### src/rtl/rv32i_types.sv
`default_nettype none
// rv32i_types -- shared RV32I word/field types and fetch-stage definitions | rev 1.0
package rv32i_types;

   typedef logic [31:0] rv32i_word;
   typedef logic [4:0]  rv32i_reg;

   typedef enum logic [6:0] {
      OP_LUI   = 7'b0110111,
      OP_AUIPC = 7'b0010111,
      OP_JAL   = 7'b1101111,
      OP_JALR  = 7'b1100111,
      OP_BR    = 7'b1100011,
      OP_LOAD  = 7'b0000011,
      OP_STORE = 7'b0100011,
      OP_IMM   = 7'b0010011,
      OP_REG   = 7'b0110011,
      OP_CSR   = 7'b1110011
   } rv32i_opcode;

   typedef enum logic [1:0] {
      FETCH = 2'd0,
      HOLD  = 2'd1,
      DROP  = 2'd2
   } fetch_state_t;

   // addi x0, x0, 0
   localparam rv32i_word NOP_INSTR = 32'h0000_0013;

   function automatic rv32i_word align_pc(input rv32i_word addr);
      return {addr[31:2], 2'b00};
   endfunction

endpackage
`default_nettype wire

### src/rtl/fetch_unit_if.sv
`default_nettype none
// fetch_unit_if -- imem request/response and decode-side signals of the fetch stage | rev 1.0
interface fetch_unit_if;
   import rv32i_types::*;

   logic        imem_read;
   rv32i_word   imem_address;
   logic        imem_resp;
   rv32i_word   imem_rdata;

   logic        stall;
   logic        redirect;
   rv32i_word   redirect_pc;

   logic        if_valid;
   rv32i_word   if_pc;
   rv32i_word   if_instr;
   rv32i_opcode if_opcode;
   logic [2:0]  if_funct3;
   logic [6:0]  if_funct7;
   rv32i_reg    if_rs1;
   rv32i_reg    if_rs2;
   rv32i_reg    if_rd;

   modport master (
      output imem_read, imem_address,
      input  imem_resp, imem_rdata,
      input  stall, redirect, redirect_pc,
      output if_valid, if_pc, if_instr, if_opcode,
      output if_funct3, if_funct7, if_rs1, if_rs2, if_rd
   );

   modport slave (
      input  imem_read, imem_address,
      output imem_resp, imem_rdata,
      output stall, redirect, redirect_pc,
      input  if_valid, if_pc, if_instr, if_opcode,
      input  if_funct3, if_funct7, if_rs1, if_rs2, if_rd
   );

endinterface
`default_nettype wire

### src/rtl/fetch_skid_buf.sv
`default_nettype none
// fetch_skid_buf -- single-entry {pc, instr} buffer catching a response decode cannot take | rev 1.0
module fetch_skid_buf
   import rv32i_types::*;
(
   input  logic      clk,
   input  logic      rst,
   input  logic      load_i,
   input  logic      clear_i,
   input  logic      unload_i,
   input  rv32i_word pc_i,
   input  rv32i_word instr_i,
   output logic      valid_o,
   output rv32i_word pc_o,
   output rv32i_word instr_o
);

   logic      valid_q, valid_d;
   rv32i_word pc_q, pc_d;
   rv32i_word instr_q, instr_d;

   // Clear dominates so a flush can never resurrect a stale entry.
   always_comb begin
      valid_d = valid_q;
      pc_d    = pc_q;
      instr_d = instr_q;
      if (clear_i) begin
         valid_d = 1'b0;
      end else if (load_i) begin
         valid_d = 1'b1;
         pc_d    = pc_i;
         instr_d = instr_i;
      end else if (unload_i) begin
         valid_d = 1'b0;
      end
   end

   always_ff @(posedge clk) begin
      if (rst) begin
         valid_q <= 1'b0;
         pc_q    <= '0;
         instr_q <= '0;
      end else begin
         valid_q <= valid_d;
         pc_q    <= pc_d;
         instr_q <= instr_d;
      end
   end

   assign valid_o = valid_q;
   assign pc_o    = pc_q;
   assign instr_o = instr_q;

endmodule
`default_nettype wire

### src/rtl/fetch_unit.sv
`default_nettype none
// fetch_unit -- RV32I instruction fetch: PC, imem handshake, skid buffer and IF/ID register | rev 1.0
module fetch_unit
   import rv32i_types::*;
#(
   parameter logic [31:0] RESET_PC  = 32'h0000_0060,
   parameter logic [31:0] NOP_INSTR = 32'h0000_0013
) (
   input  logic         clk,
   input  logic         rst,
   fetch_unit_if.master bus
);

   fetch_state_t state_q, state_d;
   rv32i_word    pc_q, pc_d;
   rv32i_word    req_addr_q, req_addr_d;
   logic         if_valid_q, if_valid_d;
   rv32i_word    if_pc_q, if_pc_d;
   rv32i_word    if_instr_q, if_instr_d;

   logic         w_ld;
   rv32i_word    w_redirect_tgt;
   rv32i_word    w_instr;
   logic         w_skid_load;
   logic         w_skid_clear;
   logic         w_skid_unload;
   logic         w_skid_valid;
   rv32i_word    w_skid_pc;
   rv32i_word    w_skid_instr;

   assign w_ld           = !bus.stall || !if_valid_q;
   assign w_redirect_tgt = align_pc(bus.redirect_pc);

   // A request stays open in DROP on the address it was issued with.
   assign bus.imem_read    = !rst && (state_q != HOLD);
   assign bus.imem_address = (state_q == DROP) ? req_addr_q : pc_q;

   fetch_skid_buf u_skid (
      .clk      (clk),
      .rst      (rst),
      .load_i   (w_skid_load),
      .clear_i  (w_skid_clear),
      .unload_i (w_skid_unload),
      .pc_i     (pc_q),
      .instr_i  (bus.imem_rdata),
      .valid_o  (w_skid_valid),
      .pc_o     (w_skid_pc),
      .instr_o  (w_skid_instr)
   );

   always_comb begin
      state_d       = state_q;
      pc_d          = pc_q;
      req_addr_d    = req_addr_q;
      if_valid_d    = if_valid_q;
      if_pc_d       = if_pc_q;
      if_instr_d    = if_instr_q;
      w_skid_load   = 1'b0;
      w_skid_clear  = 1'b0;
      w_skid_unload = 1'b0;

      unique case (state_q)
         FETCH: begin
            if (bus.redirect) begin
               pc_d       = w_redirect_tgt;
               if_valid_d = 1'b0;
               if (!bus.imem_resp) begin
                  req_addr_d = pc_q;
                  state_d    = DROP;
               end
            end else if (bus.imem_resp) begin
               if (w_ld) begin
                  if_pc_d    = pc_q;
                  if_instr_d = bus.imem_rdata;
                  if_valid_d = 1'b1;
               end else begin
                  w_skid_load = 1'b1;
                  state_d     = HOLD;
               end
               pc_d = pc_q + 32'd4;
            end else if (!bus.stall) begin
               if_valid_d = 1'b0;
            end
         end

         HOLD: begin
            if (bus.redirect) begin
               w_skid_clear = 1'b1;
               if_valid_d   = 1'b0;
               pc_d         = w_redirect_tgt;
               state_d      = FETCH;
            end else if (!bus.stall && w_skid_valid) begin
               if_pc_d       = w_skid_pc;
               if_instr_d    = w_skid_instr;
               if_valid_d    = 1'b1;
               w_skid_unload = 1'b1;
               state_d       = FETCH;
            end
         end

         DROP: begin
            if_valid_d = 1'b0;
            if (bus.redirect) begin
               pc_d = w_redirect_tgt;
            end
            if (bus.imem_resp) begin
               state_d = FETCH;
            end
         end

         default: begin
            state_d = FETCH;
         end
      endcase
   end

   always_ff @(posedge clk) begin
      if (rst) begin
         state_q    <= FETCH;
         pc_q       <= RESET_PC;
         req_addr_q <= '0;
         if_valid_q <= 1'b0;
         if_pc_q    <= '0;
         if_instr_q <= NOP_INSTR;
      end else begin
         state_q    <= state_d;
         pc_q       <= pc_d;
         req_addr_q <= req_addr_d;
         if_valid_q <= if_valid_d;
         if_pc_q    <= if_pc_d;
         if_instr_q <= if_instr_d;
      end
   end

   assign w_instr       = if_valid_q ? if_instr_q : NOP_INSTR;
   assign bus.if_valid  = if_valid_q;
   assign bus.if_pc     = if_pc_q;
   assign bus.if_instr  = w_instr;
   assign bus.if_opcode = rv32i_opcode'(w_instr[6:0]);
   assign bus.if_funct3 = w_instr[14:12];
   assign bus.if_funct7 = w_instr[31:25];
   assign bus.if_rs1    = w_instr[19:15];
   assign bus.if_rs2    = w_instr[24:20];
   assign bus.if_rd     = w_instr[11:7];

`ifndef SYNTHESIS
   // No request is open while holding the skid entry, so a response here is a memory bug.
   a_no_resp_in_hold: assert property (@(posedge clk) disable iff (rst)
      !(bus.imem_resp && (state_q == HOLD)));
`endif

endmodule
`default_nettype wire

### src/flat_wrapper.sv
// flat-port wrapper written by rule: the top's interface ports become plain ports
module fetch_unit_flat import rv32i_types::*;
#(
   parameter logic [31:0] RESET_PC  = 32'h0000_0060,
   parameter logic [31:0] NOP_INSTR = 32'h0000_0013
)
  (clk, rst, bus_imem_read, bus_imem_address, bus_imem_resp, bus_imem_rdata, bus_stall, bus_redirect, bus_redirect_pc, bus_if_valid, bus_if_pc, bus_if_instr, bus_if_opcode, bus_if_funct3, bus_if_funct7, bus_if_rs1, bus_if_rs2, bus_if_rd);
  fetch_unit_if bus_i ();
  input  logic clk;
  input  logic rst;
  output wire logic [$bits(bus_i.imem_read)-1:0] bus_imem_read;
  output wire logic [$bits(bus_i.imem_address)-1:0] bus_imem_address;
  input wire logic [$bits(bus_i.imem_resp)-1:0] bus_imem_resp;
  input wire logic [$bits(bus_i.imem_rdata)-1:0] bus_imem_rdata;
  input wire logic [$bits(bus_i.stall)-1:0] bus_stall;
  input wire logic [$bits(bus_i.redirect)-1:0] bus_redirect;
  input wire logic [$bits(bus_i.redirect_pc)-1:0] bus_redirect_pc;
  output wire logic [$bits(bus_i.if_valid)-1:0] bus_if_valid;
  output wire logic [$bits(bus_i.if_pc)-1:0] bus_if_pc;
  output wire logic [$bits(bus_i.if_instr)-1:0] bus_if_instr;
  output wire logic [$bits(bus_i.if_opcode)-1:0] bus_if_opcode;
  output wire logic [$bits(bus_i.if_funct3)-1:0] bus_if_funct3;
  output wire logic [$bits(bus_i.if_funct7)-1:0] bus_if_funct7;
  output wire logic [$bits(bus_i.if_rs1)-1:0] bus_if_rs1;
  output wire logic [$bits(bus_i.if_rs2)-1:0] bus_if_rs2;
  output wire logic [$bits(bus_i.if_rd)-1:0] bus_if_rd;
  assign bus_imem_read = bus_i.imem_read;
  assign bus_imem_address = bus_i.imem_address;
  assign bus_i.imem_resp = bus_imem_resp;
  assign bus_i.imem_rdata = bus_imem_rdata;
  assign bus_i.stall = bus_stall;
  assign bus_i.redirect = bus_redirect;
  assign bus_i.redirect_pc = bus_redirect_pc;
  assign bus_if_valid = bus_i.if_valid;
  assign bus_if_pc = bus_i.if_pc;
  assign bus_if_instr = bus_i.if_instr;
  assign bus_if_opcode = bus_i.if_opcode;
  assign bus_if_funct3 = bus_i.if_funct3;
  assign bus_if_funct7 = bus_i.if_funct7;
  assign bus_if_rs1 = bus_i.if_rs1;
  assign bus_if_rs2 = bus_i.if_rs2;
  assign bus_if_rd = bus_i.if_rd;
  fetch_unit #(.RESET_PC(RESET_PC), .NOP_INSTR(NOP_INSTR)) u_core (.clk(clk), .rst(rst), .bus(bus_i));
endmodule
### config.mk
export PLATFORM = asap7
export DESIGN_NAME = fetch_unit_flat
export DESIGN_NICKNAME = d
export VERILOG_FILES = /design/src/rtl/rv32i_types.sv /design/src/rtl/fetch_unit_if.sv /design/src/rtl/fetch_skid_buf.sv /design/src/rtl/fetch_unit.sv /design/src/flat_wrapper.sv
export SDC_FILE = /design/constraint.sdc
export NUM_CORES = 1
export LEC_CHECK = 0
export BUFFER_PORTS_ARGS = -buffer_cell BUFx2_ASAP7_75t_R
export CAP_MARGIN = 10
export CELL_PAD_IN_SITES_DETAIL_PLACEMENT = 0
export CELL_PAD_IN_SITES_GLOBAL_PLACEMENT = 1
export CORE_AREA = 1 1 24.1 15.1
export CORNER = TC
export CTS_BUF_LIST = BUFx2_ASAP7_75t_R BUFx4_ASAP7_75t_R BUFx8_ASAP7_75t_R
export DETAILED_ROUTE_END_ITERATION = 12
export DIE_AREA = 0 0 25.1 16.1
export PLACE_DENSITY_LB_ADDON = 0.25
export SYNTH_ARGS = -nofsm -noshare
export SYNTH_HDL_FRONTEND = slang
export SYNTH_SLANG_ARGS = --single-unit
export TNS_END_PERCENT = 5
### constraint.sdc
# times in ps, capacitances in fF
create_clock -name clk -period 430 [get_ports clk]
set_input_delay 86 -clock clk [delete_from_list [all_inputs] [get_ports clk]]
set_output_delay 86 -clock clk [all_outputs]
set_load 0.5 [all_outputs]
# Yosys cells after proc, flatten, opt, wreduce, memory -nomap -nowiden
# Index checks and enable logic that the tools add are counted.
totals:
  reg_bits: 196
  latch_bits: 0
  mem_bits_rw: 0
  rom_bits: 0
  in_bits: 69
  n_memories: 0
classes:
  n_addsub: 1
  n_mul: 0
  n_div: 0
  order_cmp: 0
  eq_ne: 16
  shifts: 0
  muxes: 44
  n_bitwise: 2
  reduce_logical: 19
ops:
  columns: ["cell", "n"]
  rows:
  - ["32-bit two-way mux", 15]
  - ["32-bit one-hot mux with 2 select lines", 3]
  - ["32-bit by 3-bit adder with 32-bit output, second input constant", 1]
  - ["1-bit two-way mux", 17]
  - ["2-bit two-way mux", 7]
  - ["3-bit != test, second input constant", 3]
  - ["2-bit by 1-bit != test with 1-bit output, second input constant", 4]
  - ["2-bit != test, second input constant", 4]
  - ["2-bit one-hot mux with 3 select lines", 1]
  - ["3-bit AND reduction", 2]
  - ["6-bit AND reduction", 1]
  - ["2-bit nonzero test", 3]
  - ["5-bit AND reduction", 1]
  - ["4-bit by 3-bit != test with 1-bit output, second input constant", 1]
  - ["4-bit != test, second input constant", 1]
  - ["4-bit AND reduction", 1]
  - ["2-bit OR reduction", 2]
  - ["1-bit zero test", 3]
  - ["3-bit by 2-bit != test with 1-bit output, second input constant", 1]
  - ["1-bit one-hot mux with 3 select lines", 1]
  - ["3-bit nonzero test", 1]
  - ["2-bit by 1-bit == test with 1-bit output, second input constant", 1]
  - ["2-bit == test, second input constant", 1]
  - ["1-bit logical AND", 2]
  - ["4 further kinds", 5]

# Depth between registers and ports, before layout
# Gate-level depths: netlist of the first run.
depth:
  depth_word: 7
  mapped_depth: 9

# Hierarchy
# A second synthesis of the first run with hierarchy kept.
hier_totals:
  cells_unflattened: 1209
  hier_area_um2: 149.051
by_module_without_submodules:
  columns: ["module", "instances", "cells_each", "area_per_inst_um2", "seq_area_each_um2"]
  rows:
  - ["fetch_unit", 1, 918, 111.260, 37.033]
  - ["fetch_skid_buf", 1, 291, 37.791, 18.954]

# Worst setup path after synthesis of the first run
# Ideal clock, no wire load.
synth_path:
  path_kind: "flip-flop to output port"
  start: "register u_core.state_q[0]"
  end: "output bus_imem_address[31]"
  arrival_ps: 254.9
  t_required_ps: 344.0
  slack_ps: 89.1
  stages_incl_launch_ff: 8
  n_path_buf: 4
  cell_sequence: "DFFHQNx1 -> BUFx2 -> INVx1 -> BUFx2 -> BUFx2 -> BUFx2 -> OR3x1 -> OA21x2"
synth_via:
  elab_chain_cells: 2
synth_lines:
  columns: ["item", "line", "text"]
  rows:
  - ["start: declaration", "fetch_unit.sv:14", "fetch_state_t state_q, state_d;"]
  - ["start signal: assignment", "fetch_unit.sv:126", "state_q <= state_d;"]
  - ["2-bit == test", "fetch_unit.sv:36", "assign bus.imem_address = (state_q == DROP) ? req_addr_q : pc_q;"]
  - ["32-bit two-way mux", "fetch_unit.sv:36", null]
  - ["end: declaration", "flat_wrapper.sv:12", "output wire logic [$bits(bus_i.imem_address)-1:0] bus_imem_address;"]
# No other way between the ends.

# Worst setup path in the final report of the first run
layout_path:
  start: "register u_core.state_q[0]"
  end: "output bus_imem_address[13]"
# The elaborated chain is that of the path after synthesis.

==> results summary, run 1 <==
Dividing the final minimum period by the clock period gives 0.963. STA puts the critical path data required time at roughly 340 ps. The global-route congestion overflow total is 0. In this run, post-CTS hold repair placed 0 buffers.

Among all stages on the critical path, the largest delay is contributed by DFFHQNx1. The die extent in y came out at between 15 and 20 µm. The share of the core filled with cells in the final layout came out at 0.498. The average via count per standard cell is approximately 8.1. The async set-reset flop share out of synthesis came out at 0. The setup check on the worst reg-to-reg path leaves a slack of about 60 ps. The detail route stage leaves a number of antenna-violating nets equal to 0.

The power per standard cell area is 7150 mW/mm². The post-synthesis area per instance is 0.128 µm². The number of setup buffers added after CTS is 0. The post-synthesis instance area came out at approximately 150 µm². The maximum clock frequency came out at around 2.4 GHz. The CTS clock-pin slew for the worst setup and hold paths is around 20 ps.

The share of layout cells above drive strength 1 is 0.400. Setup violations remaining at the end of the flow were counted as 0. STA classifies the critical path startpoint as a flop.

For this configuration, the core starts out at a cell density of 0.457. The post-synthesis cell count came out at 1,134. Across the run, the number of max-cap violations was 0. The detailed-route via count is 10,873. The last weighted congestion value of the routability-driven placer is 0.545.

The largest buffer count on any clock path is 2. The TritonCTS clock tree is done. The die outline area came out at around 400 µm². The final cell count without fillers came out at ~1,300. The signal on the critical path passes through AND2x2 > OA21x2 > BUFx2. The unique cell type count in the Yosys netlist is 33. For the pin with the worst max-slew slack, the measured transition is around 180 ps.

The signed area change from the synthesized netlist to the final layout came out at 9.00%. The endpoint identified for the worst register-to-register timing path is u_core.u_skid.pc_o[13]$_SDFFE_PP0P_. The average wire per cell in the routed design is between 2 and 3 µm. The number of global-route vias before repair came to around 9,600.

Tracing the worst setup path back leads to its startpoint at u_core.state_q[0]$_SDFFE_PP0P_. The clock tree synthesis step divided the H-tree into 4 levels. The classification of the worst-slack hold path is input port to flop. The biggest fanout along the worst timing path is 31. In this run the worst setup path terminates at bus_imem_address[13].

The global-route wire length before repair is 5.24 mm. The critical path data arrival time came out at around 330 ps. For this design, the sink count on the clock tree is 188. The reg-to-reg critical path startpoint is u_core.state_q[0]$_SDFFE_PP0P_.

In this run the tightest slew margin relative to its limit is 0.452. The total number of placement rows came out at ~50. The worst-case reg-to-reg path depth came out at 5.

After layout, the minimum clock period comes to 414 ps. The register area share after synthesis came out at 0.378. STA classifies the critical path endpoint as an output port. For this run, the number of Yosys warnings is 1. The post-CTS resize count came out at 0.

The flop and latch count out of synthesis is 188. Setup repair after global routing left no endpoint under its margin. The count of antenna diodes in the layout is 0. The core area came out at ~320 µm². The standby leakage power came out at roughly 0.14 µW.

Buffers inserted during clock tree synthesis total 17. For this run, design rule violations remaining after detail routing come to 0. Wires add up to 3.43 mm. The count of input and output buffers is between 150 and 200. Pin placement for this block handled about 200 I/O pins.

The total iterations of the first detailed-routing run is 4. The worst clock skew is 4.52 ps. The post-placement cell count is between 1,000 and 1,500. Entering global routing, the biggest net connects slightly below 100 pins.

The number of max-slew violations in the final report came out at 0. At the later pin of the worst-skew pair, clock insertion delay measures between 60 and 70 ps. After filler insertion, the fill cell instance count of the layout stands at ~1,700.

Across every metal layer, demand over resource in global routing totals 0.101. The final hold violation count came out at 0. The number of DRC markers after the initial detailed-route iteration is 256. In the final design database the tool counted between 1,000 and 1,500 nets. The setup path with the least slack is of type flop to output port. The horizontal extent of the die is approximately 25 µm. The root buffer cell is BUFx8. The estimated wirelength of the detail-placed design is between 2 and 2.5 mm. The peak per-stage delay on the critical path is between 90 and 100 ps. The run finished with clean final reports.

The worst-case IR drop observed on VDD is ~2.7 mV. The most instantiated flip-flop cell in the synthesis netlist is DFFHQNx1. For the final routed database, the setup TNS stands at 0 ps.
## state kept, by name (all words and copies together) (netlist names)
register and flops:
u_core.bus.if_pc 30, u_core.pc_q 30, u_core.bus.if_valid 1, u_core.req_addr_q 30, u_core.if_instr_q 32, u_core.u_skid.instr_o 32, u_core.u_skid.valid_o 1, u_core.state_q 2
u_core.u_skid.pc_o 30
## kinds of logic after synthesis
logic type      Yosys count  synth area share
buf+inv                 255             0.111
simple gates            310             0.193
other cells               1          0.000301
compound gates          380             0.318
flops                   188             0.378
## report_power, final
| part | internal, µW | switching (µW) |
|---|---|---|
| sequential | 557 | 28.0 |
| combinational | 99.7 | 100 |
| clock | 166 | 181 |
| total | 823 | 309 |
## worst min path at each step
stage	from	end	slack [ps]	depth (start not counted)
after floorplan	u_core.bus.if_pc[11]$_SDFFE_PP0P_	u_core.bus.if_pc[11]$_SDFFE_PP0P_	56	1
after global placement	u_core.bus.if_pc[11]$_SDFFE_PP0P_	u_core.bus.if_pc[11]$_SDFFE_PP0P_	58	1
after detailed placement	u_core.bus.if_pc[29]$_SDFFE_PP0P_	u_core.bus.if_pc[29]$_SDFFE_PP0P_	58	1
after CTS	bus_redirect_pc[21]	u_core.pc_q[21]$_SDFFE_PP0P_	46	3
after global routing	bus_redirect_pc[21]	u_core.pc_q[21]$_SDFFE_PP0P_	44	3
final	bus_redirect_pc[21]	u_core.pc_q[21]$_SDFFE_PP0P_	49	3
## layout make-up
class / instances / area [µm²] / area share
clock inverter: 7 / 0.496 / 0.00313
clock buffer: 24 / 3.69 / 0.0233
multi-input combinational: 690 / 74.2 / 0.469
tie: 4 / 0.175 / 0.00111
sequential: 188 / 54.9 / 0.347
inverter: 102 / 4.52 / 0.0286
tap: 102 / 2.97 / 0.0188
timing repair buffer: 224 / 17.3 / 0.110
## placed cells by master, fill, tap and decap left out, drive strengths merged
cell    count
AND2       14
AND3        8
AND4        2
AND5        1
AO21       65
AO22        3
AO221       4
AO32        5
AOI21      12
AOI211     62
AOI22       1
AOI221      4
BUF       248
DFFHQN    188
INV       109
NAND2     146
NOR2       42
NOR3        3
OA21       49
OA211     162
OA31        2
OAI21      10
OAI22       1
OR2         6
OR3        56
OR4        20
OR5        12
TIELO       4
## Yosys cell counts, drive strengths merged, types with 5 or more instances
cell,number,area [µm²]
OR5,12,1.40
AND3,8,0.700
OR4,20,2.04
OA211,162,18.9
OA21,49,5.00
NOR2,42,3.67
NAND2,146,12.8
OR3,56,4.90
AO21,65,5.70
AOI21,12,1.40
INV,102,4.48
BUF,153,11.6
OR2,6,0.525
AO32,5,0.583
AND2,14,1.22
AOI211,62,10.8
DFFHQN,188,54.8
OAI21,10,1.17
## worst max-delay path, delay by kind of cell (launching register included)
family	cells	cell delay, ps
DFF	1	97
buffers and inverters	1	19
and+or+nand+nor	1	90
AOI/OAI and AO/OA	1	45
## per-stage QoR
step	instance area (µm²)	total power (µW)	worst slack (ps)	hold WS (ps)
2_1_floorplan	145	752	89.1	56.4
3_5_place_dp	154	803	79.0	57.8
5_1_grt	158	1160	1.53	43.9
4_1_cts	158	1140	15.7	45.5
6_report	158	1130	15.9	48.7
3_3_place_gp	154	803	78.3	58.1
## per-layer routing
metal,track usage,up-vias,wire length (µm)
M1,-,4125,-
M2,0.266,5974,1560
M3,0.169,620,1410
M4,0.0327,154,297
M5,0.0313,0,160
M6,0,0,0
M7,0,-,0
Note: power is estimated with default switching activity, not from simulation.
==> run 2: changes to the inputs <==
CORE_AREA = 1 1 24.3 15.3   (was 1 1 24.1 15.1)
CTS_BUF_LIST = not set   (was BUFx2_ASAP7_75t_R BUFx4_ASAP7_75t_R BUFx8_ASAP7_75t_R)
DIE_AREA = 0 0 25.3 16.3   (was 0 0 25.1 16.1)
==> results summary, run 2 (synthesized netlist as in run 1, its figures left out) <==
STA puts the critical path data required time at between 300 and 400 ps. The actual transition at the worst max-transition pin is a little over 200 ps. The die extent in y is 16.3 µm. The share of the core filled with cells in the final layout is 0.496. The setup violation total in the final timing report came out at 0. Once detail routing completed, the nets flagged for antenna violations numbered 0. Clock latency on the worst-skew pair, taken at its later pin, is ~85 ps.

The count of antenna diodes in the layout is 0. The TritonCTS buffer count is 17. The number of global-route vias before repair was just under 10,000. Setup repair after global routing left no endpoint under its margin. The initial cell density of the core is 0.444. The most common cell after layout, fill and taps aside is BUFx2.

The number of design rule violations left after detail routing came out at 0. The net total in the final layout came out at 1,292. The setup TNS after final layout came out at 0 ps. The CTS clock-pin slew for the worst setup and hold paths is ~16 ps. The global-route wire length before repair came out at around 5.4 mm.

The count of input and output buffers is around 190. The post-detailed-placement cell area is 154 µm². The peak per-stage delay on the critical path is 85 ps.

Walking the worst path, the cells encountered are INVx2 > BUFx6f > OR3x1 > OA21x2 > BUFx2. In the finished design, the share of the clock period the worst path needs comes to 0.939. The run finished with clean final reports. The global router's overall resource usage is 0.103.

Dividing total power by cell area gives a power density of slightly below 9000 mW/mm². The total number of placement rows is 52. The final hold violation count is 0. The sum of routed wire length over all layers came out at between 3 and 4 mm. Summing over every cut layer, the via total after detailed routing is roughly 11,000. The cell area after layout came out at ~160 µm². After clock tree synthesis, the setup repair step added 0 buffers. The top cell types in the final layout, fill and taps aside, are BUFx2 (191), DFFHQNx1 (185), OA211x2 (162).

The layout filler cell count is about 1,700. For this run, the detailed router's first-pass iteration total came to 4. The signed area change from the synthesized netlist to the final layout came out at 11.7%.

The average via count per standard cell came out at approximately 8.2. The pin count of the biggest net entering global routing is 80. Measured along the x axis, the die boundary spans 25.3 µm. The region available for standard cell placement spans 327 µm². The clock sink count is 188. The worst setup slack before clock tree synthesis came out at between 80 and 90 ps. The depth of the CTS H-tree came out at 4.

The TritonCTS clock tree is done. The classification of the worst setup path is flop to output port. At the end of routability-driven placement, the weighted congestion stood at about 0.55. The worst hold path belongs to the class input port to flop. The slowest stage of the critical path is the DFFHQNx2 cell. STA puts the critical path data arrival time at roughly 320 ps.

Of all nets on the critical path, the largest fanout is between 40 and 50. The worst clock skew came out at 12.7 ps. The average wire per cell in the routed design came out at between 2 and 3 µm. The estimated wirelength of the detail-placed design came out at approximately 2.3 mm. The final critical path time including I/O delays and setup came out at between 400 and 500 ps. The total overflow left after global routing is 0. The endpoint kind of the worst setup timing path is an output port. In this run the deepest clock path goes through 2 buffers. The detailed router finished its first iteration with approximately 240 violations. Static timing analysis puts the maximum clock frequency at approximately 2.5 GHz. The cell sitting at the root of the clock tree is a BUFx8. The floorplan step defined a die boundary enclosing about 410 µm². The worst max-slew margin expressed relative to the limit is 0.351. The maximum vdd ir drop came out at between 3 and 4 mV. The number of maximum-capacitance violations came out at 0. The share of layout cells above drive strength 1 came out at 0.399. STA classifies the critical path startpoint as a flop.

The boundary pin count came out at roughly 200. The number of max-slew violations in the final report was 0. The standby leakage power came out at between 0.1 and 0.15 µW. The setup slack after layout came out at around 26 ps.
==> run 2: changes by cell type in the layout (fill, tap and decap cells not counted) <==
cell / before / now
INVx4: 2 / 0
BUFx2: 196 / 191
BUFx24: 0 / 3
AND2x2: 14 / 13
AND2x4: 0 / 1
BUFx10: 1 / 5
INVx2: 5 / 2
DFFHQNx1: 186 / 185
DFFHQNx2: 2 / 3
BUFx4f: 0 / 5
BUFx3: 25 / 21
BUFx8: 19 / 1
BUFx16f: 0 / 16
INVx6: 0 / 1
==> run 2: area by class of cell <==
class,instances,area [µm²],area share
Sequential cell,188,54.9,0.338
Multi-Input combinational cell,690,74.2,0.458
Clock inverter,3,0.262,0.00162
Tie cell,4,0.175,0.00108
Inverter,102,4.52,0.0279
Timing Repair Buffer,220,17.0,0.105
Tap cell,104,3.03,0.0187
Clock buffer,29,8.02,0.0495
==> run 2: path summary, 6_finish.rpt <==
kind | start | endpoint | slack [ps] | cells past startpoint
hold / removal | bus_redirect_pc[21] | u_core.pc_q[21]$_SDFFE_PP0P_ | 32 | 3
setup reg to reg | u_core.state_q[1]$_SDFFE_PP0P_ | u_core.if_instr_q[7]$_SDFFE_PP0P_ | 74 | 6
setup / recovery | u_core.state_q[0]$_SDFFE_PP0P_ | bus_imem_address[13] | 26 | 5
hold reg to reg | u_core.bus.if_pc[3]$_SDFFE_PP0P_ | u_core.bus.if_pc[3]$_SDFFE_PP0P_ | 58 | 1
==> run 2: metal layers <==
metal	global-route usage	share of wire	up-vias	wire (µm)
M5	0.0319	0.046	5	164
M1	-	-	4118	-
M3	0.174	0.41	679	1450
M7	0.00139	0.0017	-	6
M2	0.264	0.45	6000	1600
M6	0.00105	0.00084	4	3
M4	0.0375	0.094	168	334
==> run 2: critical path: cells and delay by family, from the launching register on <==
kind	cells	cell delay (ps)
flip-flops	1	85
buffers and inverters	3	75
AND/OR/NAND/NOR	1	41
AO/OA/AOI/OAI	1	19
==> run 2: timing repair <==
item	4_1_cts	5_1_grt
gates resized for setup	1	1
setup endpoints to repair	1	9
hold buffers	0	0
==> run 2: stage by stage <==
step	std cells	total power (µW)	hold WS, ps
6_report	1340	1400	32.0
5_1_grt	1340	1440	31.4
4_1_cts	1340	1410	32.5
3_5_place_dp	1308	803	57.8
3_3_place_gp	1308	803	58.1
2_1_floorplan	1137	752	56.4
==> run 2: power by group <==
group	leakage, µW	switching (µW)	internal, µW	total, µW
combinational	0.0912	101	99.2	200
sequential	0.0420	27.3	560	588
clock	0.0128	220	396	616
total	0.146	348	1060	1400
==> run 3: changes to the inputs <==
ABC_AREA = 1   (was not set)
CORE_AREA = 1 1 24.6 15.4   (was 1 1 24.3 15.3)
DIE_AREA = 0 0 25.6 16.4   (was 0 0 25.3 16.3)
==> results summary, run 3 <==
The final hold violation count came out at 0. The detailed router finished its first iteration with ~210 violations. Of the total power, registers draw 0.442. The detail route stage leaves a number of antenna-violating nets equal to 0. The total iterations of the first detailed-routing run came out at 4. The global-route congestion overflow total is 0.

The number of warnings issued by yosys is 1. The critical path's most frequent cell is NOR2x1. The post-synthesis instance area is around 150 µm². In this run the core area contains 53 standard-cell rows.

The library cell used most frequently in the layout, excluding fill and tap cells, is BUFx2. The average wire per cell in the routed design came out at roughly 2.3 µm. The cell family contributing the most delay on the critical path is buffers and inverters. The number of design rule violations left after detail routing came out at 0. TritonCTS built the clock tree. DFFHQNx1 takes more of the synthesized area than any other cell. The worst max-slew margin expressed relative to the limit came out at 0.371. The peak per-stage delay on the critical path is roughly 79 ps. The post-detailed-placement cell area is about 160 µm². The register area share after synthesis came out at 0.370. The core region is 337 µm². The setup path with the least slack is of type flop to output port. At the pin with the least slew margin, the transition time is between 200 and 250 ps. The clock drives between 150 and 200 sinks. The estimated wirelength of the detail-placed design came out at 2.31 mm. For this run, the total global-route usage over all layers was measured as 0.0951. Entering global routing, the biggest net connects 59 pins. The top cell types in the final layout, fill and taps aside, are BUFx2 (194), DFFHQNx1 (186), NOR2x1 (180). The number of global-route vias before repair is 9,712. The power spent charging and discharging nets is 353 µW. The repair_antennas step left the layout with diodes totalling 0. Walking the worst path, the cells encountered are INVx1 > NOR2x1 > INVx2 > BUFx6f > NOR2x1 > AO21x1 > BUFx2. The largest buffer count on any clock path is 2.

The internal power of the cells totals 966 µW. The biggest fanout along the worst timing path is 38. The maximum vdd ir drop came out at between 3 and 4 mV.

In this run the clock root is driven by a BUFx8. In the finished design, the share of the clock period the worst path needs comes to 0.958. Yosys attributes the largest share of cell area to DFFHQNx1 (37%), NOR2x1 (11%), NAND2x1 (9.0%), AO21x1 (8.6%), OA211x2 (7.4%). Setup violations remaining at the end of the flow were counted as 0.

Ranked by instance count, the synthesized netlist is headed by DFFHQNx1 (188), NOR2x1 (180), NAND2x1 (153). Setup repair after global routing left no endpoint under its margin. The clock power share came out at 0.410.

The count of buffer and inverter cells on the critical path came out at 4. The worst hold path belongs to the class input port to flop. The average via count per standard cell is approximately 7.4. The TritonCTS buffer count came out at 17. The run finished with clean final reports. The cell area after layout is 165 µm². The global-route wire length before repair came out at between 5 and 6 mm. Of the total power, the share spent switching nets is 0.268. For this block, the routed nets add up to between 3 and 4 mm of wire. The depth of the CTS H-tree is 4.

The last weighted congestion value of the routability-driven placer came out at about 0.56. In the synthesized netlist the async set-or-reset flop fraction comes to 0. The largest individual stage delay along the critical path comes from the cell DFFHQNx2.

At the end of the flow the core is filled with cells to 0.490. The boundary pin count is around 200. Among all flip-flop cells after synthesis, the most frequent one is DFFHQNx1.

The combinational power share is 0.148. By instance count, the leading cell after synthesis is DFFHQNx1. The maximum clock frequency is 2.43 GHz. Hold repair after CTS inserted 0 buffers.

The kind of start point of the critical path is a flop. The post-synthesis cell count is ~1,200. Measured along the y axis, the die boundary spans between 15 and 20 µm.

The number of maximum-capacitance violations is 0. For the final routed database, the setup TNS stands at 0 ps. The detailed-route via count came out at 10,608. The buffers inserted during post-CTS setup optimization came out at 0. The flop and latch count out of synthesis came out at between 150 and 200. After clock tree synthesis, the clock-pin slew on the worst setup and hold paths is ~14 ps. The count of input and output buffers came out at about 190.

The unique cell type count in the Yosys netlist is 31. The die is 25.6 µm wide. The die covers 420 µm². The worst setup path is captured at an output port. The standby leakage power came out at 0.147 µW.

The worst clock skew came out at 8.90 ps. The share of the synthesized area in the top cell type came out at 0.370. Once placement completed, the tool counted placed cells totaling between 1,000 and 1,500.

The final cell count without fillers came out at ~1,400. Compared with the post-synthesis result, the final layout area differs by 11.5%. The net total in the final layout is between 1,000 and 1,500. The initial cell density of the core is 0.439. The required time of the critical path came out at around 340 ps. For the worst-skew pair, the clock arrives at the later sink with an insertion delay of between 80 and 90 ps. The critical path data arrival time is between 300 and 400 ps. The final critical path time including I/O delays and setup came out at 412 ps. The power per standard cell area is 7990 mW/mm². The post-synthesis area per instance came out at between 0.1 and 0.15 µm². The number of max-slew violations in the final report came out at 0. The worst hold slack after final layout came out at between 30 and 40 ps. Of the cells placed in the final design, the portion with a size suffix greater than 1 is 0.358.
run 3: cell count changes in the layout (fill, tap and decap cells not counted), moves of 15 or more:
cell,before,now
OA21x2,49,87
AOI21x1,12,62
AOI211x1,62,3
OR4x1,20,1
OA211x2,162,94
NOR2x1,42,180
AO21x1,64,145
OAI21x1,10,25
OR3x1,56,2
INVx1,99,70
run 3: final cells by class:
class / count / area (µm²)
clock buffers: 23 / 6.18
tie cells: 4 / 0.175
well taps: 106 / 3.09
flip-flops and latches: 188 / 54.9
clock inverters: 9 / 1.12
inverters: 79 / 3.67
fillers: 1822 / 172
repair buffers: 214 / 16.7
multi-input cells: 810 / 79.3
run 3: logic make-up (layout without fill, tap and decap cells):
kind of cell | Yosys count | in the layout | synth area share
buffers and inverters | 202 | 325 | 0.0940
XOR/XNOR | 2 | 2 | 0.00217
other | 1 | 4 | 0.000295
flip-flops | 188 | 188 | 0.370
AO/OA/AOI/OAI | 419 | 419 | 0.295
AND/OR/NAND/NOR | 389 | 389 | 0.238
run 3: timing repair:
action	in CTS	in global routing
endpoints found under the hold margin	0	0
resized for setup	0	2
setup endpoints to repair	0	11
run 3: power groups by stage:
stage               sequential [µW]  clock, µW  combinational (µW)
finish                          583        541                 195
global placement                598          0                 195
CTS                             583        547                 197
detailed placement              598          0                 196
floorplan                       595          0                 158
global route                    584        563                 207
run 3: per-layer routing:
| layer | routed length [µm] | track usage | vias up |
|---|---|---|---|
| M1 | - | - | 4180 |
| M2 | 1480 | 0.245 | 5738 |
| M3 | 1320 | 0.159 | 532 |
| M4 | 272 | 0.0333 | 158 |
| M5 | 177 | 0.0329 | 0 |
| M6 | 0 | 0 | 0 |
| M7 | 0 | 0 | - |
run 3: path summary, 6_finish.rpt:
kind	to	cells after the start	slack [ps]	from
worst max-delay path	bus_imem_address[20]	7	18	u_core.state_q[0]$_SDFFE_PP0P_
worst min-delay path	u_core.u_skid.valid_o$_SDFFE_PP0P_	2	36	bus_redirect
worst max register to register	u_core.pc_q[5]$_SDFFE_PP1P_	7	76	u_core.state_q[1]$_SDFFE_PP0P_
worst min register to register	u_core.if_instr_q[4]$_SDFFE_PP1P_	1	53	u_core.if_instr_q[4]$_SDFFE_PP1P_
run 3: metrics by stage:
stage | power [µW] | setup WS (ps)
6_report | 1320 | 17.9
5_1_grt | 1350 | 4.13
2_1_floorplan | 753 | 146
4_1_cts | 1330 | 8.12
3_3_place_gp | 793 | 66.4
3_5_place_dp | 794 | 66.2
